### src/rtl/prio_age_arbiter.sv
// Registered priority arbiter with round-robin tie-break, grant hold until release,
// and per-channel age counters that lift starved requesters above all priorities.
module prio_age_arbiter #(
  parameter int N         = 8,
  parameter int PRIO_BITS = 3,
  parameter int AGE_BITS  = 4,
  parameter int SEL_W     = (N > 1) ? $clog2(N) : 1
) (
  input  logic                   clk_i,
  input  logic                   rst_ni,
  input  logic [N-1:0]           req_i,
  input  logic [N*PRIO_BITS-1:0] prio_i,
  input  logic                   ack_i,
  output logic [N-1:0]           gnt_o,
  output logic                   gnt_valid_o,
  output logic [SEL_W-1:0]       sel_o,
  output logic [PRIO_BITS-1:0]   prio_o
);

  typedef enum logic [0:0] {
    ST_IDLE  = 1'b0,
    ST_GRANT = 1'b1
  } state_t;

  localparam logic [AGE_BITS-1:0] AGE_MAX = {AGE_BITS{1'b1}};

  state_t                 state_q;
  logic [N-1:0]           gnt_q;
  logic                   valid_q;
  logic [SEL_W-1:0]       sel_q;
  logic [PRIO_BITS-1:0]   prio_q;
  logic [SEL_W-1:0]       rr_q;
  logic [SEL_W-1:0]       rr_d;
  logic [AGE_BITS-1:0]    age_q [N];
  logic [AGE_BITS-1:0]    age_d [N];

  logic [N-1:0]           starved_s;
  logic [N-1:0]           tied_s;
  logic [N-1:0]           cand_s;
  logic [N-1:0]           onehot_s;
  logic [PRIO_BITS-1:0]   min_prio_s;
  logic [PRIO_BITS-1:0]   win_prio_s;
  logic [SEL_W-1:0]       win_s;
  logic [SEL_W:0]         idx_s;
  logic                   found_s;
  logic                   release_s;
  logic                   holder_free_s;
  logic                   arb_s;

  // Find the lowest requested priority and the set of saturated-age requesters.
  always_comb begin
    min_prio_s = {PRIO_BITS{1'b1}};
    starved_s  = {N{1'b0}};
    for (int i = 0; i < N; i++) begin
      starved_s[i] = req_i[i] && (age_q[i] == AGE_MAX);
      if (req_i[i] && (prio_i[i*PRIO_BITS +: PRIO_BITS] < min_prio_s)) begin
        min_prio_s = prio_i[i*PRIO_BITS +: PRIO_BITS];
      end else begin
        min_prio_s = min_prio_s;
      end
    end
  end

  // Starved requesters, when present, compete alone and ignore priority.
  always_comb begin
    tied_s = {N{1'b0}};
    for (int i = 0; i < N; i++) begin
      tied_s[i] = req_i[i] && (prio_i[i*PRIO_BITS +: PRIO_BITS] == min_prio_s);
    end
    cand_s = (|starved_s) ? starved_s : tied_s;
  end

  // Rotating scan from rr_q; idx_s is one bit wider so the wrap works for any N.
  always_comb begin
    win_s   = {SEL_W{1'b0}};
    found_s = 1'b0;
    idx_s   = {(SEL_W+1){1'b0}};
    for (int k = 0; k < N; k++) begin
      idx_s = {1'b0, rr_q} + (SEL_W+1)'(k);
      if (idx_s >= (SEL_W+1)'(N)) begin
        idx_s = idx_s - (SEL_W+1)'(N);
      end else begin
        idx_s = idx_s;
      end
      if (!found_s && cand_s[idx_s[SEL_W-1:0]]) begin
        found_s = 1'b1;
        win_s   = idx_s[SEL_W-1:0];
      end else begin
        found_s = found_s;
      end
    end
  end

  // Winner decode: one-hot grant vector, captured priority and next pointer.
  always_comb begin
    onehot_s   = {N{1'b0}};
    win_prio_s = {PRIO_BITS{1'b0}};
    for (int i = 0; i < N; i++) begin
      onehot_s[i] = (win_s == SEL_W'(i));
      if (onehot_s[i]) begin
        win_prio_s = prio_i[i*PRIO_BITS +: PRIO_BITS];
      end else begin
        win_prio_s = win_prio_s;
      end
    end
    if (win_s == SEL_W'(N-1)) begin
      rr_d = {SEL_W{1'b0}};
    end else begin
      rr_d = win_s + SEL_W'(1'b1);
    end
  end

  assign release_s     = (state_q == ST_GRANT) && (ack_i || !req_i[sel_q]);
  assign holder_free_s = (state_q == ST_IDLE) || release_s;
  assign arb_s         = holder_free_s && (|req_i);

  // Age update: idle channels reset, losers of an arbitration age by one.
  always_comb begin
    for (int i = 0; i < N; i++) begin
      if (!req_i[i]) begin
        age_d[i] = {AGE_BITS{1'b0}};
      end else if (arb_s && onehot_s[i]) begin
        age_d[i] = {AGE_BITS{1'b0}};
      end else if (arb_s && (age_q[i] != AGE_MAX)) begin
        age_d[i] = age_q[i] + {{(AGE_BITS-1){1'b0}}, 1'b1};
      end else begin
        age_d[i] = age_q[i];
      end
    end
  end

  // Grant FSM with registered outputs and round-robin pointer.
  always_ff @(posedge clk_i or negedge rst_ni) begin
    if (!rst_ni) begin
      state_q <= ST_IDLE;
      gnt_q   <= {N{1'b0}};
      valid_q <= 1'b0;
      sel_q   <= {SEL_W{1'b0}};
      prio_q  <= {PRIO_BITS{1'b0}};
      rr_q    <= {SEL_W{1'b0}};
    end else begin
      case (state_q)
        ST_IDLE: begin
          if (arb_s) begin
            state_q <= ST_GRANT;
            gnt_q   <= onehot_s;
            valid_q <= 1'b1;
            sel_q   <= win_s;
            prio_q  <= win_prio_s;
            rr_q    <= rr_d;
          end else begin
            state_q <= ST_IDLE;
          end
        end
        ST_GRANT: begin
          if (arb_s) begin
            state_q <= ST_GRANT;
            gnt_q   <= onehot_s;
            valid_q <= 1'b1;
            sel_q   <= win_s;
            prio_q  <= win_prio_s;
            rr_q    <= rr_d;
          end else if (release_s) begin
            state_q <= ST_IDLE;
            gnt_q   <= {N{1'b0}};
            valid_q <= 1'b0;
            sel_q   <= {SEL_W{1'b0}};
            prio_q  <= {PRIO_BITS{1'b0}};
          end else begin
            state_q <= ST_GRANT;
          end
        end
        default: begin
          state_q <= ST_IDLE;
          gnt_q   <= {N{1'b0}};
          valid_q <= 1'b0;
          sel_q   <= {SEL_W{1'b0}};
          prio_q  <= {PRIO_BITS{1'b0}};
          rr_q    <= {SEL_W{1'b0}};
        end
      endcase
    end
  end

  // Age counter storage.
  always_ff @(posedge clk_i or negedge rst_ni) begin
    if (!rst_ni) begin
      for (int i = 0; i < N; i++) begin
        age_q[i] <= {AGE_BITS{1'b0}};
      end
    end else begin
      for (int i = 0; i < N; i++) begin
        age_q[i] <= age_d[i];
      end
    end
  end

  assign gnt_o       = gnt_q;
  assign gnt_valid_o = valid_q;
  assign sel_o       = sel_q;
  assign prio_o      = prio_q;

endmodule
### config.mk
export PLATFORM = asap7
export DESIGN_NAME = prio_age_arbiter
export DESIGN_NICKNAME = d
export VERILOG_FILES = /design/src/rtl/prio_age_arbiter.sv
export SDC_FILE = /design/constraint.sdc
export NUM_CORES = 1
export LEC_CHECK = 0
export ABC_AREA = 1
export CAP_MARGIN = 20
export CORE_MARGIN = 2
export CORE_UTILIZATION = 55
export CORNER = BC
export CTS_CLUSTER_DIAMETER = 20
export DETAILED_ROUTE_END_ITERATION = 8
export DONT_BUFFER_PORTS = 1
export PLACE_DENSITY = 0.72
export SLEW_MARGIN = 20
export SYNTH_ARGS = -nofsm -noshare
export SYNTH_HDL_FRONTEND = slang
export SYNTH_SLANG_ARGS = --single-unit
### constraint.sdc
# times in ps, capacitances in fF
create_clock -name clk_i -period 1060 [get_ports clk_i]
set_input_delay 106 -clock clk_i [delete_from_list [all_inputs] [get_ports clk_i]]
set_output_delay 106 -clock clk_i [all_outputs]
set_load 1 [all_outputs]
### asap7_excerpts/config.mk
# Some lines of asap7/config.mk
# The design's config.mk overrides what is set with ?=.
export DONT_USE_CELLS          = *x1p*_ASAP7* *xp*_ASAP7*
export DONT_USE_CELLS          += SDF* ICG*
export MIN_ROUTING_LAYER       ?= M2
export MIN_CLK_ROUTING_LAYER   ?= M4
export MAX_ROUTING_LAYER       ?= M7
### asap7_excerpts/tech.lef
# Some lines of asap7/lef/asap7_tech_1x_201209.lef
LAYER M2
  TYPE ROUTING ;
  DIRECTION HORIZONTAL ;
  WIDTH 0.018 ;
  PITCH 0.045 0.036 ;
END M2
LAYER M3
  TYPE ROUTING ;
  DIRECTION VERTICAL ;
  PITCH 0.036 ;
  WIDTH 0.018 ;
END M3
LAYER M4
  TYPE ROUTING ;
  DIRECTION HORIZONTAL ;
  PITCH 0.048 ;
  WIDTH 0.024 ;
END M4
LAYER M5
  TYPE ROUTING ;
  DIRECTION VERTICAL ;
  PITCH 0.048 ;
  WIDTH 0.024 ;
END M5
LAYER M6
  TYPE ROUTING ;
  DIRECTION HORIZONTAL ;
  PITCH 0.064 ;
  WIDTH 0.032 ;
END M6
LAYER M7
  TYPE ROUTING ;
  DIRECTION VERTICAL ;
  PITCH 0.064 ;
  WIDTH 0.032 ;
  TYPE ROUTING ;
  DIRECTION VERTICAL ;
END M7
# Some lines of asap7/lef/asap7sc7p5t_28_R_1x_220121a.lef
SITE asap7sc7p5t
  CLASS CORE ;
  SIZE 0.054 BY 0.270 ;
END asap7sc7p5t
### asap7_excerpts/setRC.tcl
# Some lines of asap7/setRC.tcl
# Resistance in kohm and capacitance in fF, per um of wire. Final timing uses extracted values instead.
set_layer_rc -layer M2 -resistance 4.62311E-02 -capacitance 1.84542E-01
set_layer_rc -layer M3 -resistance 3.63251E-02 -capacitance 1.53955E-01
set_layer_rc -layer M4 -resistance 2.03083E-02 -capacitance 1.89434E-01
set_layer_rc -layer M5 -resistance 1.93005E-02 -capacitance 1.71593E-01
set_layer_rc -layer M6 -resistance 1.18619E-02 -capacitance 1.76146E-01
set_layer_rc -layer M7 -resistance 1.25311E-02 -capacitance 1.47030E-01
set_wire_rc -signal -resistance 3.23151E-02 -capacitance 1.73323E-01
set_wire_rc -clock -resistance 5.13971E-02 -capacitance 1.44549E-01
### asap7_excerpts/cells.lib
/* Excerpt of the cell library that the flow read, with its values unchanged. Cells: for some kinds
   of gate, the type with the most total area after synthesis of the first run. It also covers part
   of the worst setup path after layout of the first run. Some of that path's arcs have their delay
   table, with only the index points near the path's slews and loads. Of an arc's conditions, only
   those that set its delay on the path are kept. The other tables are samples, cut to their first
   index points. All files have the units and conditions of the first. Other cells, attributes and
   tables are omitted. */
/* asap7/lib/NLDM/asap7sc7p5t_AO_RVT_FF_nldm_211120.lib.gz */
library (asap7sc7p5t_AO_RVT_FF_nldm_211120) {
  delay_model : table_lookup;
  capacitive_load_unit (1,ff);
  leakage_power_unit : "1pW";
  time_unit : "1ps";
  voltage_unit : "1V";
  nom_temperature : 0;
  nom_voltage : 0.77;
  operating_conditions (PVT_0P77V_0C) {
    process : 1;
    temperature : 0;
    voltage : 0.77;
  }
  lu_table_template (delay_template_7x7_x1) {
    variable_1 : input_net_transition;
    variable_2 : total_output_net_capacitance;
  }
  cell (AOI21x1_ASAP7_75t_R) {
    area : 0.11664;
    leakage_power () {
      value : 80.7926;
    }
    pin (Y) {
      direction : output;
      function : "(!A1 * !B) + (!A2 * !B)";
      max_capacitance : 23.04;
      timing () {
        related_pin : "A2";
        timing_sense : negative_unate;
        timing_type : combinational;
        cell_rise (delay_template_7x7_x1) {
          index_1 ("10, 20, 40, 80");
          index_2 ("1.44, 2.88, 5.76, 11.52");
          values ( \
            "10.6628, 14.3608, 21.6687, 36.3202", \
            "12.7651, 16.7629, 24.143, 38.7732", \
            "15.8286, 20.4805, 28.7235, 43.594", \
            "20.3459, 26.1667, 36.0269, 52.7429" \
          );
        }
      }
    }
    pin (A1) {
      direction : input;
      capacitance : 1.23979;
    }
    pin (A2) {
      direction : input;
      capacitance : 1.08977;
    }
    pin (B) {
      direction : input;
      capacitance : 1.24162;
    }
  }
}
/* asap7/lib/NLDM/asap7sc7p5t_INVBUF_RVT_FF_nldm_220122.lib.gz */
library (asap7sc7p5t_INVBUF_RVT_FF_nldm_211120) {
  lu_table_template (delay_template_7x7_x1) {
    variable_1 : input_net_transition;
    variable_2 : total_output_net_capacitance;
  }
  cell (INVx2_ASAP7_75t_R) {
    area : 0.05832;
    pin (Y) {
      direction : output;
      function : "!A";
      max_capacitance : 92.16;
      timing () {
        related_pin : "A";
        timing_sense : negative_unate;
        timing_type : combinational;
        cell_rise (delay_template_7x7_x1) {
          index_1 ("5, 10, 20");
          index_2 ("2.88, 5.76, 11.52");
          values ( \
            "6.83512, 10.7036, 18.2808", \
            "8.52927, 12.3304, 19.9639", \
            "11.2629, 15.8389, 23.4689" \
          );
        }
      }
    }
    pin (A) {
      direction : input;
      capacitance : 1.32045;
    }
  }
}
/* asap7/lib/NLDM/asap7sc7p5t_OA_RVT_FF_nldm_211120.lib.gz */
library (asap7sc7p5t_OA_RVT_FF_nldm_211120) {
  lu_table_template (delay_template_7x7_x1) {
    variable_1 : input_net_transition;
    variable_2 : total_output_net_capacitance;
  }
  power_lut_template (power_template_7x7_x1) {
    variable_1 : input_transition_time;
    variable_2 : total_output_net_capacitance;
  }
  cell (OAI21x1_ASAP7_75t_R) {
    area : 0.11664;
    leakage_power () {
      value : 91.5746;
    }
    pin (Y) {
      direction : output;
      function : "(!A1 * !A2) + (!B)";
      max_capacitance : 46.08;
      timing () {
        related_pin : "A2";
        timing_sense : negative_unate;
        timing_type : combinational;
        cell_fall (delay_template_7x7_x1) {
          index_1 ("10, 20, 40");
          index_2 ("2.88, 5.76");
          values ( \
            "11.5487, 17.3292", \
            "13.3661, 19.3591", \
            "16.1787, 22.8269" \
          );
        }
      }
      timing () {
        related_pin : "B";
        timing_sense : negative_unate;
        timing_type : combinational;
        when : "(!A1 * A2)";
        cell_fall (delay_template_7x7_x1) {
          index_1 ("10, 20, 40");
          index_2 ("5.76, 11.52, 23.04");
          values ( \
            "18.1639, 29.6751, 52.5956", \
            "21.1872, 32.652, 55.5896", \
            "26.8192, 38.8282, 61.7045" \
          );
        }
      }
      internal_power () {
        related_pin : "B";
        when : "(!A1 * A2)";
        rise_power (power_template_7x7_x1) {
          index_1 ("5, 10");
          index_2 ("0.72, 1.44");
          values ( \
            "0.448331, 0.457", \
            "0.437945, 0.443176" \
          );
        }
      }
    }
    pin (A1) {
      direction : input;
      capacitance : 1.23921;
    }
    pin (A2) {
      direction : input;
      capacitance : 1.07892;
    }
    pin (B) {
      direction : input;
      capacitance : 1.37889;
    }
  }
}
/* asap7/lib/NLDM/asap7sc7p5t_SIMPLE_RVT_FF_nldm_211120.lib.gz */
library (asap7sc7p5t_SIMPLE_RVT_FF_nldm_250407) {
  lu_table_template (delay_template_7x7) {
    variable_1 : input_net_transition;
    variable_2 : total_output_net_capacitance;
  }
  cell (AND2x2_ASAP7_75t_R) {
    area : 0.08748;
    pin (Y) {
      direction : output;
      function : "(A * B)";
      max_capacitance : 92.16;
      timing () {
        related_pin : "A";
        timing_sense : positive_unate;
        timing_type : combinational;
        cell_fall (delay_template_7x7) {
          index_1 ("10, 20, 40");
          index_2 ("1.44, 2.88");
          values ( \
            "16.4898, 18.7461", \
            "19.8157, 22.0731", \
            "25.0816, 27.4386" \
          );
        }
      }
    }
    pin (A) {
      direction : input;
      capacitance : 0.565527;
    }
    pin (B) {
      direction : input;
      capacitance : 0.577011;
    }
  }
  cell (NAND2x1_ASAP7_75t_R) {
    area : 0.08748;
    cell_leakage_power : 73.0228;
    leakage_power () {
      value : 73.0228;
    }
    pin (Y) {
      direction : output;
      function : "(!A) + (!B)";
      max_capacitance : 46.08;
      timing () {
        related_pin : "B";
        timing_sense : negative_unate;
        timing_type : combinational;
        cell_rise (delay_template_7x7) {
          index_1 ("40, 80, 160");
          index_2 ("2.88, 5.76");
          values ( \
            "22.7989, 31.8865", \
            "30.6842, 42.7136", \
            "42.1948, 58.0262" \
          );
        }
      }
    }
    pin (A) {
      direction : input;
      capacitance : 1.07898;
    }
    pin (B) {
      direction : input;
      capacitance : 1.08055;
    }
  }
  cell (NOR3x1_ASAP7_75t_R) {
    area : 0.16038;
    pin (Y) {
      direction : output;
      function : "(!A * !B * !C)";
      max_capacitance : 46.08;
      timing () {
        related_pin : "A";
        timing_sense : negative_unate;
        timing_type : combinational;
        cell_fall (delay_template_7x7) {
          index_1 ("20, 40");
          index_2 ("1.44, 2.88, 5.76");
          values ( \
            "12.4951, 16.6124, 23.555", \
            "15.8204, 21.1635, 29.624" \
          );
        }
      }
    }
    pin (A) {
      direction : input;
      capacitance : 1.43523;
    }
    pin (B) {
      direction : input;
      capacitance : 1.39649;
    }
    pin (C) {
      direction : input;
      capacitance : 1.3572;
    }
  }
}
/* asap7/lib/NLDM/asap7sc7p5t_SEQ_RVT_FF_nldm_220123.lib */
library (asap7sc7p5t_SEQ_RVT_FF_nldm_220123) {
  power_lut_template (passive_power_template_7x1) {
    variable_1 : input_transition_time;
  }
  cell (DFFASRHQNx1_ASAP7_75t_R) {
    area : 0.37908;
    leakage_power () {
      value : 190.671;
    }
    pin (QN) {
      direction : output;
      function : "IQN";
      max_capacitance : 46.08;
    }
    pin (CLK) {
      direction : input;
      capacitance : 0.503152;
      internal_power () {
        when : "(!D * !RESETN * !SETN * !QN)";
        rise_power (passive_power_template_7x1) {
          index_1 ("5, 10, 20");
          values ( \
            "0.3345, 0.32966, 0.324972" \
          );
        }
      }
    }
    pin (D) {
      direction : input;
      capacitance : 0.623429;
    }
    pin (RESETN) {
      direction : input;
      capacitance : 0.802909;
    }
    pin (SETN) {
      direction : input;
      capacitance : 1.16446;
    }
    ff (IQN,IQNN) {
      clear : "!SETN";
      clocked_on : "CLK";
      next_state : "!D";
      preset : "!RESETN";
    }
  }
}
Yosys cells after proc, flatten, opt, wreduce, memory -nomap -nowiden
Cells that the tools add are included.
{"block": "totals", "ff_bits": 51, "input_bits": 35, "output_inout_bits": 15}
{"block": "classes", "n_addsub": 24, "n_lt_le_gt_ge": 25, "eq_ne": 41, "muxes": 103, "bitwise_logic": 1, "n_reduce_logical": 63}
{"op": "3-bit 2-to-1 mux", "count": 39}
{"op": "4-bit 2-to-1 mux", "count": 24}
{"op": "1-bit logical AND", "count": 49}
{"op": "3-bit by 4-bit < comparator with 1-bit output, second input constant", "count": 9}
{"op": "4-bit by 1-bit adder with 4-bit output, second input constant", "count": 8}
{"op": "4-bit equality test, second input constant", "count": 8}
{"op": "8-bit 2-to-1 mux", "count": 4}
{"op": "4-bit != test, second input constant", "count": 8}
{"op": "4-bit >= comparator, second input constant", "count": 7}
{"op": "1-bit binary-select mux with 3-bit select", "count": 9}
{"op": "3-bit by 1-bit != test with 1-bit output, second input constant", "count": 9}
{"op": "3-bit equality test", "count": 8}
{"op": "3-bit by 1-bit subtractor with 3-bit output, second input constant", "count": 8}
{"op": "1-bit 2-to-1 mux", "count": 22}
{"op": "3-bit < comparator", "count": 7}
{"op": "3-bit by 3-bit adder with 4-bit output, second input constant", "count": 4}
{"op": "8-bit case mux with 2 select lines", "count": 1}
{"op": "8-bit OR reduction", "count": 2}
{"op": "3-bit equality test, second input constant", "count": 4}
{"op": "3-bit case mux with 2 select lines", "count": 2}
{"op": "3-bit by 2-bit adder with 4-bit output, second input constant", "count": 2}
{"op": "1-bit logical NOT", "count": 8}
{"op": "3-bit by 2-bit equality test with 1-bit output, second input constant", "count": 2}
{"op": "3-bit by 1-bit adder with 4-bit output, second input constant", "count": 1}
{"op": "10 further kinds", "count": 12}

Longest topological paths before layout
Gate-level depths: netlist of the first run.
{"block": "depth", "ltp_word": 62, "depth_mapped": 52, "ltp_nobuf": 52}

Worst setup path after synthesis of the first run
OpenSTA, ideal clock, no wires.
{"block": "synth_timing", "path_kind": "input to register", "start": "in prio_i[3]", "end": "reg age_q[16] (netlist name)", "t_arrival_ps": 867.9, "required_ps": 1045.2, "setup_slack_ps": 177.3, "cell_stages": 47, "n_path_buf": 1, "cell_sequence": "BUFx3 > INVx1 > OAI21x1 > OAI21x1 > AOI21x1 > OAI21x1 > NAND2x2 > OAI21x1 > AOI21x1 > NAND3x1 > AOI21x1 > AOI21x1 > OAI21x1 > NAND2x1 > AOI21x1 > NAND2x2 > NAND3x1 > NAND2x2 > [... 11 more ...] > NOR2x2 > XOR2x1 > OAI21x1 > OAI21x1 > OAI21x1 > OAI21x1 > NAND2x2 > NOR3x2 > NAND3x2 > NOR2x1 > OAI21x1 > NAND2x2 > INVx3 > NOR2x2 > NAND2x1 > NOR2x1 > NOR2x1 > AND3x2"}
{"block": "synth_via", "elab_chain_len": 52}
{"element": "from (decl)", "line": "12", "rtl": "input logic [N*PRIO_BITS-1:0] prio_i,"}
{"element": "3-bit < comparator", "line": "56", "rtl": "if (req_i[i] && (prio_i[i*PRIO_BITS +: PRIO_BITS] < min_prio_s)) begin"}
{"element": "1-bit logical AND", "line": "56"}
{"element": "3-bit 2-to-1 mux", "line": "56"}
{"element": "3-bit < comparator", "line": "56"}
{"element": "1-bit logical AND", "line": "56"}
{"element": "3-bit 2-to-1 mux", "line": "56"}
{"element": "3-bit < comparator", "line": "56"}
{"element": "1-bit logical AND", "line": "56"}
{"element": "[... 36 more ...]"}
{"element": "1-bit 2-to-1 mux", "line": "85", "rtl": "if (!found_s && cand_s[idx_s[SEL_W-1:0]]) begin"}
{"element": "1-bit logical NOT", "line": "85"}
{"element": "1-bit logical AND", "line": "85"}
{"element": "3-bit 2-to-1 mux *", "line": "85"}
{"element": "3-bit by 2-bit equality test with 1-bit output *", "line": "99", "rtl": "onehot_s[i] = (win_s == SEL_W'(i));"}
{"element": "1-bit logical AND *", "line": "122", "rtl": "end else if (arb_s && onehot_s[i]) begin"}
{"element": "4-bit 2-to-1 mux", "line": "122"}
{"element": "4-bit 2-to-1 mux", "line": "120", "rtl": "if (!req_i[i]) begin"}
{"element": "to (signal, indexed assignment)", "line": "189", "rtl": "age_q[i] <= {AGE_BITS{1'b0}};"}
{"element": "to (signal, indexed assignment)", "line": "193", "rtl": "age_q[i] <= age_d[i];"}
{"element": "to (decl)", "line": "34", "rtl": "logic [AGE_BITS-1:0] age_q [N];"}
Every way passes the cells marked *; elsewhere a longest branch is shown, timed or not. The select of a mux whose other input is x is not followed.
A chain may end at the register's enable or synchronous reset.

Worst setup path in the final report of the first run
{"block": "layout_timing", "start": "in prio_i[2]", "end": "reg age_q[0] (netlist name)"}
{"block": "layout_via", "elab_chain_len": 55}
{"element": "3-bit < comparator", "line": "56"}
{"element": "1-bit logical AND", "line": "56"}
{"element": "3-bit 2-to-1 mux", "line": "56"}
{"element": "3-bit < comparator", "line": "56"}
{"element": "1-bit logical AND", "line": "56"}
{"element": "3-bit 2-to-1 mux", "line": "56"}
{"element": "3-bit < comparator", "line": "56"}
{"element": "1-bit logical AND", "line": "56"}
{"element": "[... 39 more ...]"}
{"element": "1-bit 2-to-1 mux", "line": "85"}
{"element": "1-bit logical NOT", "line": "85"}
{"element": "1-bit logical AND", "line": "85"}
{"element": "3-bit 2-to-1 mux *", "line": "85"}
{"element": "3-bit equality test *", "line": "99"}
{"element": "1-bit logical AND *", "line": "122"}
{"element": "4-bit 2-to-1 mux", "line": "122"}
{"element": "4-bit 2-to-1 mux", "line": "120"}
Marks and branches as above.

Use of the excerpt's cells after synthesis of the first run
{"cell_type": "DFFASRHQNx1", "count": 51, "total_area_um2": 19.333}
{"cell_type": "OAI21x1", "count": 96, "total_area_um2": 11.197}
{"cell_type": "NAND2x1", "count": 111, "total_area_um2": 9.710}
{"cell_type": "AOI21x1", "count": 79, "total_area_um2": 9.215}
{"cell_type": "AND2x2", "count": 34, "total_area_um2": 2.974}
{"cell_type": "NOR3x1", "count": 8, "total_area_um2": 1.283}
{"cell_type": "INVx2", "count": 8, "total_area_um2": 0.467}
{"cell_type": "other types (31)", "count": 437, "total_area_um2": 38.360}
{"cell_type": "total", "count": 824, "total_area_um2": 92.539}

Worst setup path after layout of the first run, arc by arc
With extracted wires. A load is pins plus wire; the timer also models wire resistance, so a delay can differ from the table's value at that load.
{"block": "layout_path_start", "path_kind": "input to register", "port_arrival_ps": 106.0}
{"cell_type": "INVx2", "pins": "A to Y", "edges": "fall to rise", "wire_delay_in_ps": 0.1, "input_slew_ps": 0.3, "fanout": 4, "output_load_fF": 5.35, "cell_delay_ps": 8.4}
{"cell_type": "NAND2x1", "pins": "B to Y", "edges": "rise to fall", "wire_delay_in_ps": 0.3, "input_slew_ps": 17.5, "fanout": 3, "output_load_fF": 2.77, "cell_delay_ps": 12.7}
{"cell_type": "AND2x2", "pins": "A to Y", "edges": "fall to fall", "wire_delay_in_ps": 0.2, "input_slew_ps": 17.5, "fanout": 2, "output_load_fF": 2.13, "cell_delay_ps": 20.0}
{"cell_type": "INVx1", "pins": "A to Y", "edges": "fall to rise", "wire_delay_in_ps": 0.2, "input_slew_ps": 9.3, "fanout": 1, "output_load_fF": 1.43, "cell_delay_ps": 8.5}
{"cell_type": "OAI21x1", "pins": "B to Y", "edges": "rise to fall", "wire_delay_in_ps": 0.1, "input_slew_ps": 11.2, "fanout": 4, "output_load_fF": 6.10, "cell_delay_ps": 19.0}
{"cell_type": "NAND3x1", "pins": "A to Y", "edges": "fall to rise", "wire_delay_in_ps": 0.7, "input_slew_ps": 32.3, "fanout": 3, "output_load_fF": 4.81, "cell_delay_ps": 27.3}
{"cell_type": "AOI21x1", "pins": "A1 to Y", "edges": "rise to fall", "wire_delay_in_ps": 0.3, "input_slew_ps": 38.5, "fanout": 1, "output_load_fF": 1.14, "cell_delay_ps": 13.4}
{"cell_type": "NOR2x1", "pins": "A to Y", "edges": "fall to rise", "wire_delay_in_ps": 0.1, "input_slew_ps": 15.9, "fanout": 1, "output_load_fF": 1.21, "cell_delay_ps": 10.5}
{"cell_type": "NOR2x1", "pins": "B to Y", "edges": "rise to fall", "wire_delay_in_ps": 0.1, "input_slew_ps": 12.2, "fanout": 4, "output_load_fF": 5.55, "cell_delay_ps": 19.3}
{"cell_type": "OAI21x1", "pins": "A1 to Y", "edges": "fall to rise", "wire_delay_in_ps": 0.4, "input_slew_ps": 33.2, "fanout": 2, "output_load_fF": 2.58, "cell_delay_ps": 20.4}
{"cell_type": "AOI21x1", "pins": "A1 to Y", "edges": "rise to fall", "wire_delay_in_ps": 0.2, "input_slew_ps": 25.9, "fanout": 3, "output_load_fF": 3.43, "cell_delay_ps": 17.5}
{"cell_type": "AOI21x1", "pins": "A2 to Y", "edges": "fall to rise", "wire_delay_in_ps": 0.2, "input_slew_ps": 23.4, "fanout": 3, "output_load_fF": 3.86, "cell_delay_ps": 19.9}
{"cell_type": "[... 20 more ...]"}
{"cell_type": "OAI21x1", "pins": "A2 to Y", "edges": "fall to rise", "wire_delay_in_ps": 0.1, "input_slew_ps": 30.7, "fanout": 2, "output_load_fF": 2.69, "cell_delay_ps": 18.2}
{"cell_type": "OAI21x1", "pins": "A2 to Y", "edges": "rise to fall", "wire_delay_in_ps": 0.3, "input_slew_ps": 31.6, "fanout": 3, "output_load_fF": 4.70, "cell_delay_ps": 18.9}
{"cell_type": "NAND2x2", "pins": "A to Y", "edges": "fall to rise", "wire_delay_in_ps": 0.3, "input_slew_ps": 30.0, "fanout": 4, "output_load_fF": 6.54, "cell_delay_ps": 22.8}
{"cell_type": "NOR3x2", "pins": "A to Y", "edges": "rise to fall", "wire_delay_in_ps": 0.3, "input_slew_ps": 28.7, "fanout": 4, "output_load_fF": 6.97, "cell_delay_ps": 20.2}
{"cell_type": "NAND3x2", "pins": "A to Y", "edges": "fall to rise", "wire_delay_in_ps": 0.7, "input_slew_ps": 29.0, "fanout": 6, "output_load_fF": 8.16, "cell_delay_ps": 24.4}
{"cell_type": "NOR3x1", "pins": "A to Y", "edges": "rise to fall", "wire_delay_in_ps": 0.6, "input_slew_ps": 37.5, "fanout": 1, "output_load_fF": 1.79, "cell_delay_ps": 16.5}
{"cell_type": "NOR3x1", "pins": "A to Y", "edges": "fall to rise", "wire_delay_in_ps": 0.3, "input_slew_ps": 21.4, "fanout": 11, "output_load_fF": 13.58, "cell_delay_ps": 43.3}
{"cell_type": "INVx2", "pins": "A to Y", "edges": "rise to fall", "wire_delay_in_ps": 3.5, "input_slew_ps": 90.2, "fanout": 8, "output_load_fF": 10.18, "cell_delay_ps": 33.6}
{"cell_type": "NAND2x1", "pins": "B to Y", "edges": "fall to rise", "wire_delay_in_ps": 0.3, "input_slew_ps": 47.8, "fanout": 2, "output_load_fF": 3.32, "cell_delay_ps": 25.8}
{"cell_type": "NOR2x2", "pins": "A to Y", "edges": "rise to fall", "wire_delay_in_ps": 0.1, "input_slew_ps": 53.9, "fanout": 4, "output_load_fF": 4.58, "cell_delay_ps": 21.8}
{"cell_type": "NOR2x1", "pins": "B to Y", "edges": "fall to rise", "wire_delay_in_ps": 0.2, "input_slew_ps": 25.5, "fanout": 4, "output_load_fF": 2.70, "cell_delay_ps": 16.9}
{"cell_type": "OA211x2", "pins": "B to Y", "edges": "rise to rise", "wire_delay_in_ps": 0.3, "input_slew_ps": 23.0, "fanout": 1, "output_load_fF": 0.80, "cell_delay_ps": 22.3}
{"block": "layout_path_end", "t_arrival_ps": 972.5, "required_ps": 1090.2, "setup_slack_ps": 117.7}

==> flow_metrics.env, run 1 <==
export IMPL_yosysSeqAreaShare_pct=20.9
export IMPL_min_path_type="input port to async pin"
export IMPL_grt_pass1_vias=6299
export IMPL_clockBufferDepth=2
export IMPL_hold_viol=0
export IMPL_worstSetupEndpoint="age_q[0]"
export IMPL_async_reset_ff_share_pct=100
export IMPL_max_freq_mhz=1060
export IMPL_die_h_um=17.0
export IMPL_vias=6866
export IMPL_drt_iter0_markers=128
export IMPL_fin_area_um2=96.2
export IMPL_clk_pin_slew_worst_paths_ps=20
export IMPL_grt_max_degree=52
export IMPL_whs_ps=42.7
export IMPL_r2r_setup_slack_ps=487
export IMPL_start_util_pct=56.5
export IMPL_slew_limit_headroom_pct=43.4
export IMPL_num_rows=47
export IMPL_end_kind="register"
export IMPL_syn_avg_cell_area_um2=0.112
export IMPL_p_total_uw=763
export IMPL_io_pins=50
export IMPL_setup_viol=0
export IMPL_required_ps=1090
export IMPL_cts_sinks=51
export IMPL_p_per_area_nw_per_um2=7930
export IMPL_tns_ps=0
export IMPL_grt_overflow_total=0
export IMPL_ys_flop_type="DFFASRHQNx1"
export IMPL_dpl_cell_area_um2=95.3
export IMPL_synth_distinct_cells=38
export IMPL_final_layout_size_suffix_gt1_share_pct=13.2
export IMPL_crit_start="prio_i[2]"
export IMPL_die_x_um=17.0
export IMPL_multiInputGateArea_um2=64.2
export IMPL_r2r_cells=25
export IMPL_wl_per_cell_um=2.07
export IMPL_cts_buffers=5
export IMPL_cp_arrival_ps=972
export IMPL_skew_ps=2.92
export IMPL_cp_max_fo=11
export IMPL_cts_hold_buffers=0
export IMPL_grt_setup_unrepaired="no"
export IMPL_synthToLayoutAreaGrowth_pct=3.94
export IMPL_finalWirelength_mm=1.96
export IMPL_drv_cap=0
export IMPL_leakagePower_nw=51.3
export IMPL_clkLatencyLatePin_ps=44
export IMPL_cts_setup_buffers=0
export IMPL_cts_htree_levels=2
export IMPL_layout_min_cycle_time_ps=942
export IMPL_tritoncts="done"
export IMPL_cts_resized=0
export IMPL_crit_path_frequent_cell="OAI21x1"
export IMPL_hpwl_mm=1.66
export IMPL_port_buffers=0
export IMPL_drc=0
export IMPL_outcome="complete, no violations"
export IMPL_fillers=906
export IMPL_max_stage_delay_ps=43
export IMPL_syn_inst=824
export IMPL_cp_slowest_cell="NOR3x1"
export IMPL_period_share_pct=88.9
export IMPL_tightest_slew_ps=181
export IMPL_via_per_inst=7.23
export IMPL_timing_rr_end="age_q[0]"
export IMPL_gp_congestion=0.616
export IMPL_r2r_start="age_q[4]"
export IMPL_maxSlewViolCount=0
export IMPL_drt_pass1_iterations=4
export IMPL_synth_seq_cells=51
export IMPL_fin_cells=949
export IMPL_root_buffer="BUFx4"
export IMPL_grt_pass1_wl_mm=3.19
export IMPL_cp_start_kind="input port"
export IMPL_crit_type="input port to register"
export IMPL_num_antenna_cells=0
export IMPL_nets=890
export IMPL_vdd_ir_drop_worst_mv=2.62
export IMPL_die_area_um2=288
export IMPL_ff_latch_area_um2=19.3
export IMPL_ant_nets=0
export IMPL_yosysWarnings=1
export IMPL_dp_cells=942
export IMPL_syn_area_um2=92.5
export IMPL_core_um2=164
export IMPL_track_usage_pct=8.38
-- flip-flops by register name, indices dropped and copies added (netlist names) --
register	flops
age_q	32
sel_o	3
prio_o	3
gnt_valid_o	1
rr_q	3
state_q	1
gnt_o	8
-- power breakdown --
| part | internal [mW] | switching, mW | total (mW) |
|---|---|---|---|
| combinational | 0.206 | 0.394 | 0.601 |
| clock | 0.0220 | 0.0223 | 0.0442 |
| sequential | 0.0924 | 0.0256 | 0.118 |
| total | 0.321 | 0.442 | 0.763 |
-- per-layer routing --
layer | track usage, % | up-vias | wire (um)
M7 | 0 | - | 0
M6 | 0 | 0 | 0
M5 | 1.81 | 0 | 73
M4 | 2.35 | 45 | 203
M3 | 17.4 | 385 | 980
M2 | 19.0 | 3753 | 707
M1 | - | 2683 | -
-- Yosys cell counts, types with 17 or more instances --
master	n	share of area (%)
AND2x2	34	3.2
AND3x1	33	3.1
AO21x1	35	3.3
AOI21x1	79	10
BUFx2	17	1.3
DFFASRHQNx1	51	21
INVx1	141	6.7
NAND2x1	111	10
NAND3x1	23	4.0
NOR2x1	79	7.5
OA21x2	18	2.0
OAI21x1	96	12
-- critical path: cells and delay by family --
| family | cells | cell delay (ps) |
|---|---|---|
| and+or+nand+nor | 22 | 436 |
| AOI/OAI and AO/OA | 17 | 330 |
| xor gates and xnor gates | 1 | 21 |
| buffers and inverters | 4 | 61 |
-- placed cells by master, fill, tap and decap left out, types with 8 or more instances in the layout --
cell         instances
NAND2x2             12
AOI211x1            10
DFFASRHQNx1         51
TIEHIx1             51
INVx1              141
AO21x1              35
NOR3x1               8
OA21x2              18
NAND3x1             23
INVx2                8
AND3x1              33
OAI21x1             96
AOI21x1             79
AND2x2              34
NOR2x2               8
NAND2x1            111
NOR2x1              79
XOR2x2              10
-- worst min-delay path by stage --
stage,startpoint,to,slack (ps),cells after the start
floorplan,age_q[28],age_q[28],47,1
global placement,age_q[25],age_q[25],49,2
detailed placement,age_q[1],age_q[1],50,2
CTS,rst_ni,age_q[5],43,0
global route,rst_ni,age_q[5],40,0
finish,rst_ni,age_q[5],43,0
-- per-stage QoR --
stage          setup WS, ps  util (%)
2_1_floorplan           177         -
3_3_place_gp           98.7      58.2
3_5_place_dp           81.3      58.2
4_1_cts                 126      58.7
5_1_grt                83.4      58.7
6_report                118      58.7
-- kinds of logic (layout without fill, tap and decap cells) --
group                  Yosys count  count (layout)  synth area share (%)
AND/OR/NAND/NOR                328             328                  35.7
AO/OA/AOI/OAI                  255             255                  31.6
buffers and inverters          177             158                  9.71
flip-flops                      51              51                  20.9
XOR/XNOR                        12              12                  2.10
other                            1              51                0.0473
-- area by class of cell --
class                      instances  share of cell area (%)
clock buffer                       7                   0.955
sequential                        51                    20.1
tap                               94                    2.85
tie                               51                    2.32
inverter                         151                    7.05
multi-input combinational        595                    66.7
No activity file was read; power rests on OpenSTA's default activity.
==> inputs of run 2 (changes only) <==
--- a/config.mk
+++ b/config.mk
@@ -5,15 +5,16 @@
 export SDC_FILE = /design/constraint.sdc
 export NUM_CORES = 1
 export LEC_CHECK = 0
-export ABC_AREA = 1
 export CAP_MARGIN = 20
+export CELL_PAD_IN_SITES_DETAIL_PLACEMENT = 1
+export CELL_PAD_IN_SITES_GLOBAL_PLACEMENT = 1
 export CORE_MARGIN = 2
-export CORE_UTILIZATION = 55
+export CORE_UTILIZATION = 51
 export CORNER = BC
 export CTS_CLUSTER_DIAMETER = 20
 export DETAILED_ROUTE_END_ITERATION = 8
 export DONT_BUFFER_PORTS = 1
-export PLACE_DENSITY = 0.72
+export PLACE_DENSITY = 0.82
 export SLEW_MARGIN = 20
 export SYNTH_ARGS = -nofsm -noshare
 export SYNTH_HDL_FRONTEND = slang
==> flow_metrics.env, run 2 <==
export IMPL_final_common_cell="INVx1"
export IMPL_yosysWarnings=1
export IMPL_top_register="age_q"
export IMPL_cp_slowest_cell="AO32x1"
export IMPL_cp_start_kind="input port"
export IMPL_cts_hold_buffers=0
export IMPL_hpwl_mm=1.78
export IMPL_use_m3_pct=20.1
export IMPL_synthToLayoutAreaGrowth_pct=4.00
export IMPL_dpl_worst_slack_ps=315
export IMPL_num_antenna_cells=0
export IMPL_synth_seq_cells=51
export IMPL_cts_resized=0
export IMPL_outcome="complete, no violations"
export IMPL_final_util_pct=54.1
export IMPL_r2r_cells=18
export IMPL_syn_inst=663
export IMPL_gp_congestion=0.632
export IMPL_end_kind="register"
export IMPL_vias=6764
export IMPL_path_depth=25
export IMPL_finalWirelength_mm=2.20
export IMPL_yosysSeqAreaShare_pct=23.9
export IMPL_period_share_pct=67.1
export IMPL_final_layout_size_suffix_gt1_share_pct=25.5
export IMPL_intPower_uw=420
export IMPL_track_usage_pct=9.25
export IMPL_drv_cap=0
export IMPL_crit_start="prio_i[3]"
export IMPL_fin_ws_ps=349
export IMPL_ant_nets=0
export IMPL_syn_avg_cell_area_um2=0.122
export IMPL_async_reset_ff_share_pct=100
export IMPL_tightest_slew_ps=206
export IMPL_setup_viol=0
export IMPL_vdd_ir_drop_worst_mv=2.63
export IMPL_crit_type="input port to register"
export IMPL_die_area_um2=276
export IMPL_num_rows=46
export IMPL_grt_busiest_layer="M3"
export IMPL_tns_ps=0
export IMPL_clkPwrFrac_pct=4.6
export IMPL_grt_pass1_vias=6141
export IMPL_min_path_type="register to register"
export IMPL_root_buffer="BUFx4"
export IMPL_multiInputGateArea_um2=55.6
export IMPL_layout_common_cells="INVx1, OR3x1, AND2x2, DFFASRHQNx1, TIEHIx1"
export IMPL_seq_power_share_pct=14.9
export IMPL_drt_pass1_iterations=4
export IMPL_crit_family="compound AO/OA/AOI/OAI gates"
export IMPL_drc=0
export IMPL_start_util_pct=52.1
export IMPL_share_comb_of_total_power_pct=80.5
export IMPL_max_freq_mhz=1410
export IMPL_max_stage_delay_ps=44
export IMPL_grt_overflow_total=0
export IMPL_power_share_switching_pct=51.1
export IMPL_via_per_inst=8.62
export IMPL_cp_arrival_ps=745
export IMPL_yosysTopAreaCell="DFFASRHQNx1"
export IMPL_synth_area_leaders="DFFASRHQNx1, OR3x1, AND2x2"
export IMPL_hold_start="gnt_valid_o"
export IMPL_fillers=1126
export IMPL_layout_min_cycle_time_ps=711
export IMPL_cts_setup_buffers=0
export IMPL_largest_reg_flops=32
export IMPL_ff_latch_area_um2=19.3
export IMPL_switching_power_uw=440
export IMPL_yosysTopAreaCellShare_pct=23.9
export IMPL_crit_buf_inv=1
export IMPL_hold_viol=0
export IMPL_die_h_um=16.6
export IMPL_clkLatencyLatePin_ps=47
export IMPL_grt_util_m4_pct=2.74
export IMPL_crit_path_frequent_cell="AO211x2"
export IMPL_cts_sinks=51
export IMPL_port_buffers=0
export IMPL_skew_ps=3.28
export IMPL_synthMostInstantiatedCell="INVx1"
export IMPL_required_ps=1094
export IMPL_slew_limit_headroom_pct=35.5
export IMPL_syn_area_um2=81.0
export IMPL_die_x_um=16.6
export IMPL_io_pins=50
export IMPL_wl_per_cell_um=2.80
export IMPL_ys_flop_type="DFFASRHQNx1"
export IMPL_tritoncts="done"
export IMPL_clockBufferDepth=2
export IMPL_synth_distinct_cells=45
export IMPL_grt_max_degree=52
export IMPL_nets=727
export IMPL_clk_pin_slew_worst_paths_ps=23
export IMPL_synth_commonest_cells="INVx1, OR3x1, AND2x2"
export IMPL_use_m2_pct=18.5
export IMPL_cts_htree_levels=2
export IMPL_cp_max_fo=12
export IMPL_grt_setup_unrepaired="no"
export IMPL_timing_hold_worst_path_depth=1
export IMPL_core_um2=156
export IMPL_grt_pass1_wl_mm=3.31
export IMPL_cts_buffers=5
export IMPL_maxSlewViolCount=0
export IMPL_p_per_area_nw_per_um2=10200
export IMPL_leakagePower_nw=44.1
export IMPL_drt_iter0_markers=196
export IMPL_r2r_start="age_q[30]"
run 2: worst paths after layout:
| kind | slack [ps] | endpoint |
|---|---|---|
| max | 349 | prio_o[1] |
| min | 39 | gnt_valid_o |
| max reg2reg | 526 | prio_o[1] |
| min reg2reg | 39 | gnt_valid_o |
| max in group asynchronous | 991 | age_q[20] |
| min in group asynchronous | 41 | age_q[0] |
run 2: power by group through the flow:
stage                     clock network (mW)  logic [mW]  registers, mW
after CTS                             0.0398       0.684          0.128
final                                 0.0395       0.692          0.128
after global routing                  0.0418       0.715          0.130
after global placement                     0       0.674          0.129
after detailed placement                   0       0.681          0.130
after floorplan                            0       0.647          0.113
run 2: cell families after synthesis:
logic type	share of synthesized area [%]
buf+inv	7.38
xor+xnor	3.96
other cells	0.0540
compound gates	34.6
fa+ha+maj	0.162
flops	23.9
simple gates	30.0
run 2: final cells by class:
class / count / share of cell area [%]
clock buffer: 6 / 0.692
sequential: 51 / 23.0
tap: 92 / 3.19
multi-input combinational: 502 / 66.1
clock inverter: 2 / 0.225
inverter: 81 / 4.24
tie: 51 / 2.65
run 2: metrics by stage:
stage / std cells / area (um^2) / hold WS (ps) / power (mW)
floorplan: 713 / 83.2 / 37.1 / 0.760
global placement: 777 / 83.5 / 38.6 / 0.802
detailed placement: 777 / 83.5 / 38.7 / 0.810
CTS: 785 / 84.2 / 39.2 / 0.852
global route: 785 / 84.2 / 37.5 / 0.887
finish: 785 / 84.2 / 39.0 / 0.860
run 2: per-layer routing:
layer / vias up / wire, um / share of wire, %
M7: - / 0 / 0
M6: 0 / 0 / 0
M5: 2 / 111 / 5.1
M4: 87 / 255 / 12
M3: 468 / 1130 / 51
M2: 3761 / 698 / 32
M1: 2446 / - / -
==> inputs of run 3 (changes only) <==
--- a/config.mk
+++ b/config.mk
@@ -9,12 +9,12 @@
 export CELL_PAD_IN_SITES_DETAIL_PLACEMENT = 1
 export CELL_PAD_IN_SITES_GLOBAL_PLACEMENT = 1
 export CORE_MARGIN = 2
-export CORE_UTILIZATION = 51
+export CORE_UTILIZATION = 46
 export CORNER = BC
 export CTS_CLUSTER_DIAMETER = 20
 export DETAILED_ROUTE_END_ITERATION = 8
 export DONT_BUFFER_PORTS = 1
-export PLACE_DENSITY = 0.82
+export PLACE_DENSITY = 0.78
 export SLEW_MARGIN = 20
 export SYNTH_ARGS = -nofsm -noshare
 export SYNTH_HDL_FRONTEND = slang
==> constraint.sdc (replaced) <==
# times in ps, capacitances in fF
create_clock -name clk_i -period 620 [get_ports clk_i]
set_input_delay 62 -clock clk_i [delete_from_list [all_inputs] [get_ports clk_i]]
set_output_delay 62 -clock clk_i [all_outputs]
set_load 1 [all_outputs]
==> flow_metrics.env, run 3 (synthesis results as in run 2) <==
export IMPL_outcome="finished, violations left"
export IMPL_violations="setup timing"
export IMPL_tritoncts="done"
export IMPL_die_h_um=17.3
export IMPL_largest_reg_flops=32
export IMPL_num_rows=48
export IMPL_wl_per_cell_um=2.68
export IMPL_min_path_type="input port to register"
export IMPL_ant_nets=0
export IMPL_required_ps=653
export IMPL_grt_pass1_wl_mm=3.62
export IMPL_end_kind="register"
export IMPL_grt_overflow_total=0
export IMPL_num_antenna_cells=0
export IMPL_m3_length_mm=1.29
export IMPL_cts_sinks=51
export IMPL_r2r_setup_slack_ps=95
export IMPL_vias=7261
export IMPL_fin_area_um2=96.2
export IMPL_layout_common_cells="BUFx3, INVx1, OR3x1, DFFASRHQNx1, TIEHIx1"
export IMPL_cts_buffers=5
export IMPL_grt_pass1_vias=6820
export IMPL_slew_limit_headroom_pct=36.6
export IMPL_final_layout_size_suffix_gt1_share_pct=38.1
export IMPL_port_buffers=0
export IMPL_fin_ws_ps=-0.922
export IMPL_root_buffer="BUFx4"
export IMPL_grt_setup_unrepaired="yes"
export IMPL_grt_max_degree=33
export IMPL_top_register="age_q"
export IMPL_drc=0
export IMPL_clockBufferDepth=2
export IMPL_hold_viol=0
export IMPL_die_area_um2=298
export IMPL_nets=844
export IMPL_max_stage_delay_ps=37
export IMPL_cp_start_kind="input port"
export IMPL_synthToLayoutAreaGrowth_pct=18.8
export IMPL_finalWirelength_mm=2.43
export IMPL_clk_pin_slew_worst_paths_ps=22
export IMPL_crit_type="input port to register"
export IMPL_dr_wl_m4_um=252
export IMPL_io_pins=50
export IMPL_skew_ps=5.59
export IMPL_final_common_cell="BUFx3"
export IMPL_wl_m2_um=782
export IMPL_core_um2=171
export IMPL_cts_htree_levels=2
export IMPL_crit_buf_inv=2
export IMPL_setup_viol=1
export IMPL_tightest_slew_ps=203
export IMPL_layout_min_cycle_time_ps=621
export IMPL_via_per_inst=8.01
export IMPL_maxSlewViolCount=0
export IMPL_cp_slowest_cell="AO32x2"
export IMPL_cp_max_fo=17
export IMPL_fillers=1319
export IMPL_gp_congestion=0.596
export IMPL_period_share_pct=100
export IMPL_drt_pass1_iterations=4
export IMPL_start_util_pct=47.4
export IMPL_clkLatencyLatePin_ps=47
export IMPL_crit_family="compound AO/OA/AOI/OAI gates"
export IMPL_die_x_um=17.3
export IMPL_max_freq_mhz=1610
export IMPL_drt_iter0_markers=169
export IMPL_dpl_cell_area_um2=93.0
export IMPL_hpwl_mm=1.96
export IMPL_track_usage_pct=9.35
export IMPL_cp_arrival_ps=653
export IMPL_drv_cap=0
==> run 3: timing repair <==
item | 4_1_cts | 5_1_grt
endpoints found under the setup margin | 0 | 42
resized for setup | 0 | 18
setup buffers | 0 | 12
hold endpoints to repair | 32 | 0
hold buffers | 2 | 0
==> run 3: worst paths after layout <==
| kind | start | to | cells after the start |
|---|---|---|---|
| max | req_i[0] | prio_o[1] | 27 |
| min | req_i[0] | age_q[29] | 1 |
| max reg2reg | age_q[10] | prio_o[1] | 20 |
| min reg2reg | gnt_valid_o | gnt_valid_o | 1 |
| max in group asynchronous | rst_ni | age_q[24] | 1 |
| min in group asynchronous | rst_ni | rr_q[0] | 1 |
==> run 3: per-layer routing <==
| metal | share of wire [%] | global-route usage (%) | up-vias |
|---|---|---|---|
| M1 | - | - | 2680 |
| M2 | 32 | 18.3 | 4039 |
| M3 | 53 | 21.4 | 468 |
| M4 | 10 | 2.49 | 74 |
| M5 | 4.3 | 2.73 | 0 |
| M6 | 0 | 0 | 0 |
| M7 | 0 | 0 | - |
==> run 3: final cells by class <==
class,instances,area (um^2),area share (%)
inverters,81,3.59,3.73
tie cells,51,2.23,2.32
multi-input cells,503,56.7,59.0
flip-flops and latches,51,19.3,20.1
clock buffers,5,0.510,0.530
repair buffers,116,10.7,11.2
clock inverters,3,0.277,0.288
well taps,96,2.80,2.91
==> run 3: metrics by stage <==
step                      utilization (%)  setup slack (ps)  hold slack [ps]  TNS, ps  std cells
after detailed placement             54.5             -47.5             38.6    -1682        882
after global routing                 56.3             -10.8             12.7     -124        906
after floorplan                         -             -29.6             37.1     -397        713
final                                56.3            -0.922             14.8   -0.922        906
after global placement               54.5             -39.2             38.2    -1283        882
after CTS                            55.0             0.700             12.6        0        892
Power of run 3 is left out: the tool's default activity adds up to more than one toggle a clock period on the data nets, which glitch-free logic cannot reach.
